### config.mk
export PLATFORM = ihp-sg13g2
export DESIGN_NAME = vend_ctrl_param
export DESIGN_NICKNAME = d
export VERILOG_FILES = /design/src/rtl/vend_pkg.sv /design/src/rtl/vend_change_unit.sv /design/src/rtl/vend_ctrl_param.sv
export SDC_FILE = /design/constraint.sdc
export NUM_CORES = 1
export LEC_CHECK = 0
export ABC_AREA = 1
export BUFFER_PORTS_ARGS = -buffer_cell sg13g2_buf_2
export CORE_UTILIZATION = 35
export DETAILED_ROUTE_END_ITERATION = 10
export GPL_TIMING_DRIVEN = 0
export PLACE_DENSITY_LB_ADDON = 0.15
export SYNTH_ARGS = -nofsm -noshare
export SYNTH_HDL_FRONTEND = slang
export SYNTH_HIERARCHICAL = 1
export SYNTH_SLANG_ARGS = --single-unit
### constraint.sdc
create_clock -name clk -period 1.5 [get_ports clk]
set_clock_uncertainty 0.2 [all_clocks]
set_input_delay 0.075 -clock clk [delete_from_list [all_inputs] [get_ports clk]]
set_output_delay 0.075 -clock clk [all_outputs]
set_load 0.03 [all_outputs]
### src/rtl/vend_pkg.sv
// rtl/vend_pkg.sv - shared state, coin-code constants and coin valuation for the vending controller
package vend_pkg;

    typedef enum logic [1:0] {
        COLLECT = 2'd0,
        VEND    = 2'd1,
        CHANGE  = 2'd2
    } vend_state_e;

    localparam logic [1:0] COIN_NONE = 2'b00;
    localparam logic [1:0] COIN_A    = 2'b01;
    localparam logic [1:0] COIN_B    = 2'b10;
    localparam logic [1:0] COIN_C    = 2'b11;

    function automatic logic [31:0] coin_value(
        input logic [1:0]  code,
        input logic [31:0] val_a,
        input logic [31:0] val_b,
        input logic [31:0] val_c
    );
        case (code)
            COIN_A:  return val_a;
            COIN_B:  return val_b;
            COIN_C:  return val_c;
            default: return 32'd0;
        endcase
    endfunction

endpackage

### src/rtl/vend_change_unit.sv
// rtl/vend_change_unit.sv - change payout step: one pulse per cycle, credit decrement and done flag
module vend_change_unit #(
    parameter int W        = 9,
    parameter int CHG_UNIT = 5
) (
    input  logic         active,
    input  logic [W-1:0] credit,
    output logic         chg_pulse,
    output logic [W-1:0] credit_nxt,
    output logic         done
);

    localparam logic [W-1:0] CHG_W = W'(CHG_UNIT);

    assign chg_pulse  = active;
    assign credit_nxt = credit - CHG_W;
    // Leave once the remaining credit can no longer fund a whole pulse.
    assign done       = credit_nxt < CHG_W;

endmodule

### src/rtl/vend_ctrl_param.sv
// rtl/vend_ctrl_param.sv - parametrised vending controller; VEND_CHANGE_EN enables the CHANGE/refund path
module vend_ctrl_param
    import vend_pkg::*;
#(
    parameter int CREDIT_W = 8,
    parameter int PRICE    = 15,
    parameter int VAL_A    = 5,
    parameter int VAL_B    = 10,
    parameter int VAL_C    = 25,
    parameter int CHG_UNIT = 5
) (
    input  logic                clk,
    input  logic                rst,
    input  logic [1:0]          coin,
    input  logic                cancel,
    input  logic                vend_ready,
    output logic                vend_valid,
    output logic                chg_pulse,
    output logic                coin_rej,
    output logic [CREDIT_W-1:0] credit,
    output logic                busy
);

    localparam int W = CREDIT_W + 1;
    localparam logic [W-1:0] CMAX    = {1'b0, {CREDIT_W{1'b1}}};
    localparam logic [W-1:0] PRICE_W = W'(PRICE);
    localparam logic [1:0]   S_COLLECT = 2'(COLLECT);
    localparam logic [1:0]   S_VEND    = 2'(VEND);

    logic [1:0]   state, state_nxt;
    logic [W-1:0] cred_q, cred_nxt;
    logic         rej_q, rej_nxt;
    logic [W-1:0] coin_val, sum, collect_cred, rem;
    logic         coin_seen, coin_ok;

    assign coin_val     = W'(coin_value(coin, VAL_A, VAL_B, VAL_C));
    assign sum          = cred_q + coin_val;
    assign coin_seen    = coin != COIN_NONE;
    assign coin_ok      = coin_seen && (sum <= CMAX);
    assign collect_cred = coin_ok ? sum : cred_q;
    assign rem          = cred_q - PRICE_W;

`ifdef VEND_CHANGE_EN
    localparam logic [1:0]   S_CHANGE = 2'(CHANGE);
    localparam logic [W-1:0] CHG_W    = W'(CHG_UNIT);
    logic [W-1:0] chg_cred;
    logic         chg_done;

    vend_change_unit #(
        .W        (W),
        .CHG_UNIT (CHG_UNIT)
    ) u_change (
        .active     (state == S_CHANGE),
        .credit     (cred_q),
        .chg_pulse  (chg_pulse),
        .credit_nxt (chg_cred),
        .done       (chg_done)
    );
`else
    logic unused_cancel;
    assign unused_cancel = cancel;
    assign chg_pulse     = 1'b0;
`endif

    always_comb begin
        state_nxt = state;
        cred_nxt  = cred_q;
        rej_nxt   = 1'b0;
        case (state)
            S_COLLECT: begin
                rej_nxt  = coin_seen && !coin_ok;
                cred_nxt = collect_cred;
                if (collect_cred >= PRICE_W)
                    state_nxt = S_VEND;
`ifdef VEND_CHANGE_EN
                else if (cancel && collect_cred >= CHG_W)
                    state_nxt = S_CHANGE;
`endif
            end
            S_VEND: begin
                rej_nxt = coin_seen;
                // Handshake has priority over a simultaneous cancel.
                if (vend_ready) begin
                    cred_nxt  = rem;
                    state_nxt = S_COLLECT;
`ifdef VEND_CHANGE_EN
                    if (rem >= CHG_W)
                        state_nxt = S_CHANGE;
`endif
                end
`ifdef VEND_CHANGE_EN
                else if (cancel)
                    state_nxt = (cred_q >= CHG_W) ? S_CHANGE : S_COLLECT;
`endif
            end
`ifdef VEND_CHANGE_EN
            S_CHANGE: begin
                rej_nxt  = coin_seen;
                cred_nxt = chg_cred;
                if (chg_done)
                    state_nxt = S_COLLECT;
            end
`endif
            default: state_nxt = S_COLLECT;
        endcase
    end

    always_ff @(posedge clk) begin
        if (rst) begin
            state  <= S_COLLECT;
            cred_q <= '0;
            rej_q  <= 1'b0;
        end else begin
            state  <= state_nxt;
            cred_q <= cred_nxt;
            rej_q  <= rej_nxt;
        end
    end

    assign vend_valid = state == S_VEND;
    assign busy       = state != S_COLLECT;
    assign coin_rej   = rej_q;
    assign credit     = cred_q[CREDIT_W-1:0];

endmodule
==> metrics.md, run 1 <==
| Metric | Value |
|---|---|
| Yosys top cell area share | 0.300 |
| Critical Path Start Type | register |
| Comb pwr share | 0.587 |
| CP Max Fanout | 3 |
| Worst endpoint data arrival time | 1520 ps |
| Yosys Warn Count | 3 |
| First-pass GRT wire length | 7.16 mm |
| Netlist area before placement | 1800 um^2 |
| Critical path capture point type | register |
| Hpwl dp | 2.75 mm |
| Final setup fails | 8 |
| Multi-input gate area | 1110 um^2 |
| Starting Density | 0.372 |
| Reg power frac | 0.333 |
| Number of iterations in the first detailed-routing pass | 4 |
| Die area | 11400 um^2 |
| Synthesized area per cell | 11.3 um^2 |
| Pleak | 151 nW |
| TritonCTS clock tree | done |
| Chip height | 107 um |
| Clk Latency, worst-skew pair | 170 ps |
| Drt first-iter violations | 77 |
| Number of diodes | 0 |
| Register area | 544 um^2 |
| Max-fanout violation count | 0 |
| Most used DFF post-synth | dfrbpq_1 |
| Hold Fails Final Rpt | 0 |
| RSZ-0062 raised after global routing | true |
| Post-Route WL | 4.22 mm |
| Switch Pwr | 778 uW |
| Drt drc | 0 |
| Failing checks | setup timing |
| Clock root cell | buf_4 |
| PortBufs | 15 |
| Worst EP required | 1350 ps |
| Sequential fraction of the synthesis area | 0.300 |
| Slew Limit Fails | 0 |
| Share of layout cells above drive strength 1 | 0.259 |
| GR Overflow Total | 0 |
| Clock-pin slew on the worst setup and hold paths | 50 ps |
| Synth top area cells | dfrbpq_1, nand2_1, nand3_1 |
| Num rows | 18 |
| Tapcells | 0 |
| Net Sw Frac | 0.413 |
| Utilization after layout | 0.522 |
| Vias in the first global route | 1217 |
| Max capacitance violation total | 0 |
| Maximum vdd drop | 0.00371 V |
| Total number of vias | 1189 |
| Crit share post-route | 1.11 |
| HP Class | register to register |
| Synth cell types | 25 |
| Total GRT Usage | 0.0559 |
| Die Wd | 107 um |
| H-tree depth | 1 |
| Vias per inst | 5.13 |
| Cell taking the most area after synthesis | dfrbpq_1 |
| Cts bufs inserted | 3 |
| Clk pwr share | 0.080 |
| Pin count of the biggest net entering global routing | 9 |
| IO Pins | 18 |
| Setup ws final | -169 ps |
| Hold Slack | 141 ps |
| Status | finished, violations left |
| Final nets | 239 |
| Per-cell routed wire length | 18.2 um |
| Worst rel slew slack | 0.918 |
| Cell count after synthesis | 159 |
| Tmin final | 1670 ps |
| Sink Count | 11 |
| Setup TNS | -890 ps |
| Worst slew pin tran | 205 ps |
| Antenna violations before repair | 0 |
| FMAX | 599 MHz |
| PwrDens | 748 nW/um^2 |
| #FFs+latches synth | 11 |
| Post-DRT Antenna Nets | 0 |
| Clock buffer depth | 2 |
| Fill cell count | 320 |
| Area Growth Syn to Fin | 40.4% |
| Placer congestion estimate | 0.455 |
| Crit path kind | register to register |
| Core ar. | 4830 um^2 |
| P_int | 1.11 mW |
-- synthesized netlist by cell type (all sizes together), types with 2 or more instances --
master   n
a221oi   2
buf     11
dfrbpq  11
nor3     3
xnor2    5
xor2     3
o21ai    6
nor2    14
nand2   44
a21oi   13
nand3   15
a22oi    2
nand4    3
inv     22
-- worst paths after layout --
path	start	end	slack [ps]	depth (start not counted)
setup reg to reg	cred_q[1]$_SDFFE_PP0P_	cred_q[6]$_SDFFE_PP0P_	-170	13
setup / recovery	cred_q[1]$_SDFFE_PP0P_	cred_q[6]$_SDFFE_PP0P_	-170	13
hold / removal	cred_q[8]$_SDFFE_PP0P_	cred_q[8]$_SDFFE_PP0P_	140	2
hold reg to reg	cred_q[8]$_SDFFE_PP0P_	cred_q[8]$_SDFFE_PP0P_	140	2
-- critical path: stages, from the launching register on --
cell and delay, ps:
dfrbpq_2 210, inv_4 30, nor3_2 110, nand2_2 70
nand3_1 60, nand3_1 90, nand2_2 60, nand3_1 100
nand2_2 70, buf_2 90, nand4_1 170, a21oi_2 150
nand2_2 70, a21oi_2 70
-- through the flow --
stage	cells	power, mW	cell area (um^2)	setup slack [ps]
after CTS	229	1.84	2470	-110
after global routing	232	2.04	2520	-298
after detailed placement	187	1.48	2030	-392
after floorplan	169	1.25	1870	-40.8
final	232	1.89	2520	-169
after global placement	184	1.45	2010	-264
-- metal layers --
layer   wire length [um]  GRT usage  up-vias  part of all wire
Metal1                 -          -      645                 -
Metal2              2290      0.144      513              0.54
Metal3              1770     0.0854       31              0.42
Metal4               160    0.00174        0             0.038
Metal5                 0          0        -                 0
-- logic make-up after synthesis --
| family | count (synthesis) | synth area share |
|---|---|---|
| AOI/OAI and AO/OA | 23 | 0.130 |
| buffers and inverters | 33 | 0.118 |
| DFF | 11 | 0.300 |
| and+or+nand+nor | 82 | 0.379 |
| other | 2 | 0.00808 |
| xor gates and xnor gates | 8 | 0.0646 |
-- cell type report --
class                   count  area share
multi-input cells         113       0.440
clock buffers               3      0.0173
clock inverters             1     0.00216
repair buffers             59       0.203
inverters                  22      0.0554
flip-flops and latches     11       0.216
plain buffers              11      0.0317
tie cells                  12      0.0345
-- sequential cells by signal (all words and copies together), names as in the netlist --
register,count
cred_q,9
coin_rej,1
state,1
-- cell usage in the layout (no fill, tap or decap), drive strengths merged, types with 3 or more instances in the layout --
cell type / instances
xnor2: 5
o21ai: 6
nand4: 3
xor2: 3
nor3: 3
inv: 23
a21oi: 13
nand2: 44
dfrbpq: 11
buf: 69
nor2: 14
nand3: 15
tiehi: 11
dlygate4sd3: 4
-- power groups by stage --
stage | Clock [mW] | Combinational, mW | Sequential (mW)
after floorplan | 0 | 0.607 | 0.640
after global routing | 0.170 | 1.23 | 0.641
after detailed placement | 0 | 0.828 | 0.651
final | 0.151 | 1.11 | 0.628
after CTS | 0.156 | 1.06 | 0.627
after global placement | 0 | 0.809 | 0.644
-- repair_timing --
item                                    4_1_cts  5_1_grt
setup buffers                                35        4
hold buffers                                  4        0
pin swaps                                    10       11
endpoints found under the hold margin         8        0
gates resized for setup                      22        8
gates cloned                                  0        0
endpoints found under the setup margin       10       10
(Power assumes the default switching activity.)
==> run 2: changes to the inputs <==
--- a/config.mk
+++ b/config.mk
@@ -7,6 +7,7 @@
 export LEC_CHECK = 0
 export ABC_AREA = 1
 export BUFFER_PORTS_ARGS = -buffer_cell sg13g2_buf_2
+export CORE_MARGIN = 20
 export CORE_UTILIZATION = 35
 export DETAILED_ROUTE_END_ITERATION = 10
 export GPL_TIMING_DRIVEN = 0
==> metrics.md, run 2 (synthesized netlist as in run 1, its figures left out) <==
| Metric | Value |
|---|---|
| Worst rel slew slack | 0.915 (was 0.918) |
| Drt drc | 0 (unchanged) |
| Number of flip-flops in the largest register | 9 (unchanged) |
| Cells after DPL | 187 (unchanged) |
| Number of diodes | 0 (unchanged) |
| Clock-pin slew on the worst setup and hold paths | 50 ps (about the same) |
| Failing checks | setup timing (unchanged) |
| Crit path kind | register to register (unchanged) |
| Most frequent cells in the layout | buf_1, nand2_1, inv_1 (was buf_1, nand2_1, inv_1, buf_2, nand3_1) |
| Area Growth Syn to Fin | 40.5% (was 40.4%) |
| Placer congestion estimate | 0.483 (was 0.455) |
| Clk Latency, worst-skew pair | 180 ps (was 170 ps) |
| Chip height | 112 um (was 107 um) |
| Pin count of the biggest net entering global routing | 9 (unchanged) |
| Crit-path cells | nor2_2 -> nor3_2 -> nand2_2 -> nand3_1 -> nand3_1 -> nand2_2 -> nand3_1 -> nand2_2 -> buf_1 -> nand4_1 -> nand2_1 -> nand2_2 -> nor2_2 -> a21oi_2 (was inv_4 -> nor3_2 -> nand2_2 -> nand3_1 -> nand3_1 -> nand2_2 -> nand3_1 -> nand2_2 -> buf_2 -> nand4_1 -> a21oi_2 -> nand2_2 -> a21oi_2) |
| Tmin final | 1690 ps (was 1670 ps) |
| Switch Pwr | 769 uW (was 778 uW) |
| Worst slew pin tran | 214 ps (was 205 ps) |
| Critical path capture point type | register (unchanged) |
| Starting Density | 0.372 (unchanged) |
| PortBufs | 15 (unchanged) |
| Status | finished, violations left (unchanged) |
| Die Wd | 112 um (was 107 um) |
| Maximum vdd drop | 0.00646 V (was 0.00371 V) |
| Pleak | 156 nW (was 151 nW) |
| FMAX | 592 MHz (was 599 MHz) |
| Drt first-iter violations | 94 (was 77) |
| Antenna violations before repair | 0 (unchanged) |
| Total GRT Usage | 0.0476 (was 0.0559) |
| Power, Total | 1.86 mW (was 1.89 mW) |
| Final setup fails | 9 (was 8) |
| Num rows | 18 (unchanged) |
| Worst endpoint data arrival time | 1550 ps (was 1520 ps) |
| GR Overflow Total | 0 (unchanged) |
| Per-cell routed wire length | 18.0 um (was 18.2 um) |
| Non-Filler Instances | 236 (was 232) |
| Net Sw Frac | 0.414 (was 0.413) |
| Cts bufs inserted | 3 (unchanged) |
| Die area | 12500 um^2 (was 11400 um^2) |
| Clock root cell | buf_4 (unchanged) |
| Commonest non-fill, non-tap cell in the layout | buf_1 (unchanged) |
| Post-DRT Antenna Nets | 0 (unchanged) |
| P_int | 1.09 mW (was 1.11 mW) |
| Setup ws final | -189 ps (was -169 ps) |
| Hold Fails Final Rpt | 0 (unchanged) |
| HP Class | input port to register (was register to register) |
| Share of layout cells above drive strength 1 | 0.229 (was 0.259) |
| Reg power frac | 0.335 (was 0.333) |
| Register with the most flip-flops | cred_q (unchanged) |
| RSZ-0062 raised after global routing | true (unchanged) |
| Vias in the first global route | 1186 (was 1217) |
| Placement Setup Slack | -398 ps (was -392 ps) |
| PwrDens | 735 nW/um^2 (was 748 nW/um^2) |
| Total number of vias | 1251 (was 1189) |
| Critical Path Start Type | register (unchanged) |
| Fill cell count | 302 (was 320) |
| Vias per inst | 5.30 (was 5.13) |
| Sink Count | 11 (unchanged) |
| Post-Route WL | 4.24 mm (was 4.22 mm) |
| Most numerous cell on the critical path | nand2_2 (unchanged) |
| TritonCTS clock tree | done (unchanged) |
| CP max stage cell | dfrbpq_2 (unchanged) |
| Crit share post-route | 1.13 (was 1.11) |
| Comb pwr share | 0.583 (was 0.587) |
| IO Pins | 18 (unchanged) |
| Hpwl dp | 2.76 mm (was 2.75 mm) |
| CP Max Fanout | 3 (unchanged) |
| Max-fanout violation count | 0 (unchanged) |
| Clk pwr share | 0.081 (was 0.080) |
| Worst EP required | 1360 ps (was 1350 ps) |
| First-pass GRT wire length | 6.81 mm (was 7.16 mm) |
| Final nets | 243 (was 239) |
| Slew Limit Fails | 0 (unchanged) |
| Clock buffer depth | 2 (unchanged) |
| Core ar. | 4830 um^2 (unchanged) |
| Critical path's largest stage delay | 200 ps (was 210 ps) |
| Max capacitance violation total | 0 (unchanged) |
| Number of iterations in the first detailed-routing pass | 4 (unchanged) |
| H-tree depth | 1 (unchanged) |
| Tapcells | 0 (unchanged) |
[run 2: changes by cell type in the layout (fill, tap and decap cells not counted), moves of 2 or more]
cell	change
buf_1	+6
buf_2	-2
inv_2	+2
nor2_1	+5
nor2_2	-5
[run 2: layer usage]
layer	part of all wire	wire, um	track usage	vias up
Metal5	0	0	0	-
Metal4	0.059	251	0.00274	0
Metal3	0.42	1800	0.0727	45
Metal2	0.52	2190	0.122	553
Metal1	-	-	-	653
[run 2: worst paths after layout]
check	from	cells after the start	end	slack, ps
setup / recovery	cred_q[0]$_SDFFE_PP0P_	14	state[0]$_SDFFE_PP0P_	-190
hold / removal	coin[0]	6	cred_q[0]$_SDFFE_PP0P_	120
setup reg to reg	cred_q[0]$_SDFFE_PP0P_	14	state[0]$_SDFFE_PP0P_	-190
hold reg to reg	cred_q[8]$_SDFFE_PP0P_	2	cred_q[8]$_SDFFE_PP0P_	150
[run 2: layout make-up]
type | count | area (um^2) | share of cell area
clock inverters | 1 | 5.44 | 0.00216
tie cells | 12 | 87.1 | 0.0345
plain buffers | 11 | 79.8 | 0.0316
flip-flops and latches | 11 | 544 | 0.216
multi-input cells | 113 | 1090 | 0.431
clock buffers | 3 | 43.5 | 0.0173
repair buffers | 63 | 537 | 0.213
inverters | 22 | 138 | 0.0546
[run 2: critical path: cells and delay by family, from the launching register on]
family                 cells  cell delay [ps]
AOI/OAI and AO/OA          1               50
DFF                        1              200
buffers and inverters      1               80
and+or+nand+nor           12             1050
[run 2: power by group through the flow]
stage                     Clock, mW  Sequential [mW]  Combinational, mW
after floorplan                   0            0.640              0.607
after global placement            0            0.644              0.812
after detailed placement          0            0.648              0.834
after CTS                     0.156            0.623              0.992
after global routing          0.164            0.635               1.19
final                         0.151            0.623               1.08
[run 2: what timing repair did]
| item | CTS | global route |
|---|---|---|
| endpoints found under the setup margin | 10 | 11 |
| endpoints found under the hold margin | 8 | 0 |
| setup buffers | 33 | 11 |
| gates cloned | 0 | 0 |
| hold buffers | 4 | 0 |
| resized for setup | 15 | 8 |
| pin swaps | 10 | 6 |
[run 2: per-stage QoR]
stage,TNS [ps],hold slack [ps],cell area (um^2),util
after floorplan,-78.3,-75.1,1870,-
after global placement,-1440,87.0,2010,0.415
after detailed placement,-2370,86.0,2030,0.420
after CTS,-674,108,2420,0.502
after global routing,-2520,166,2520,0.522
final,-1150,120,2520,0.522
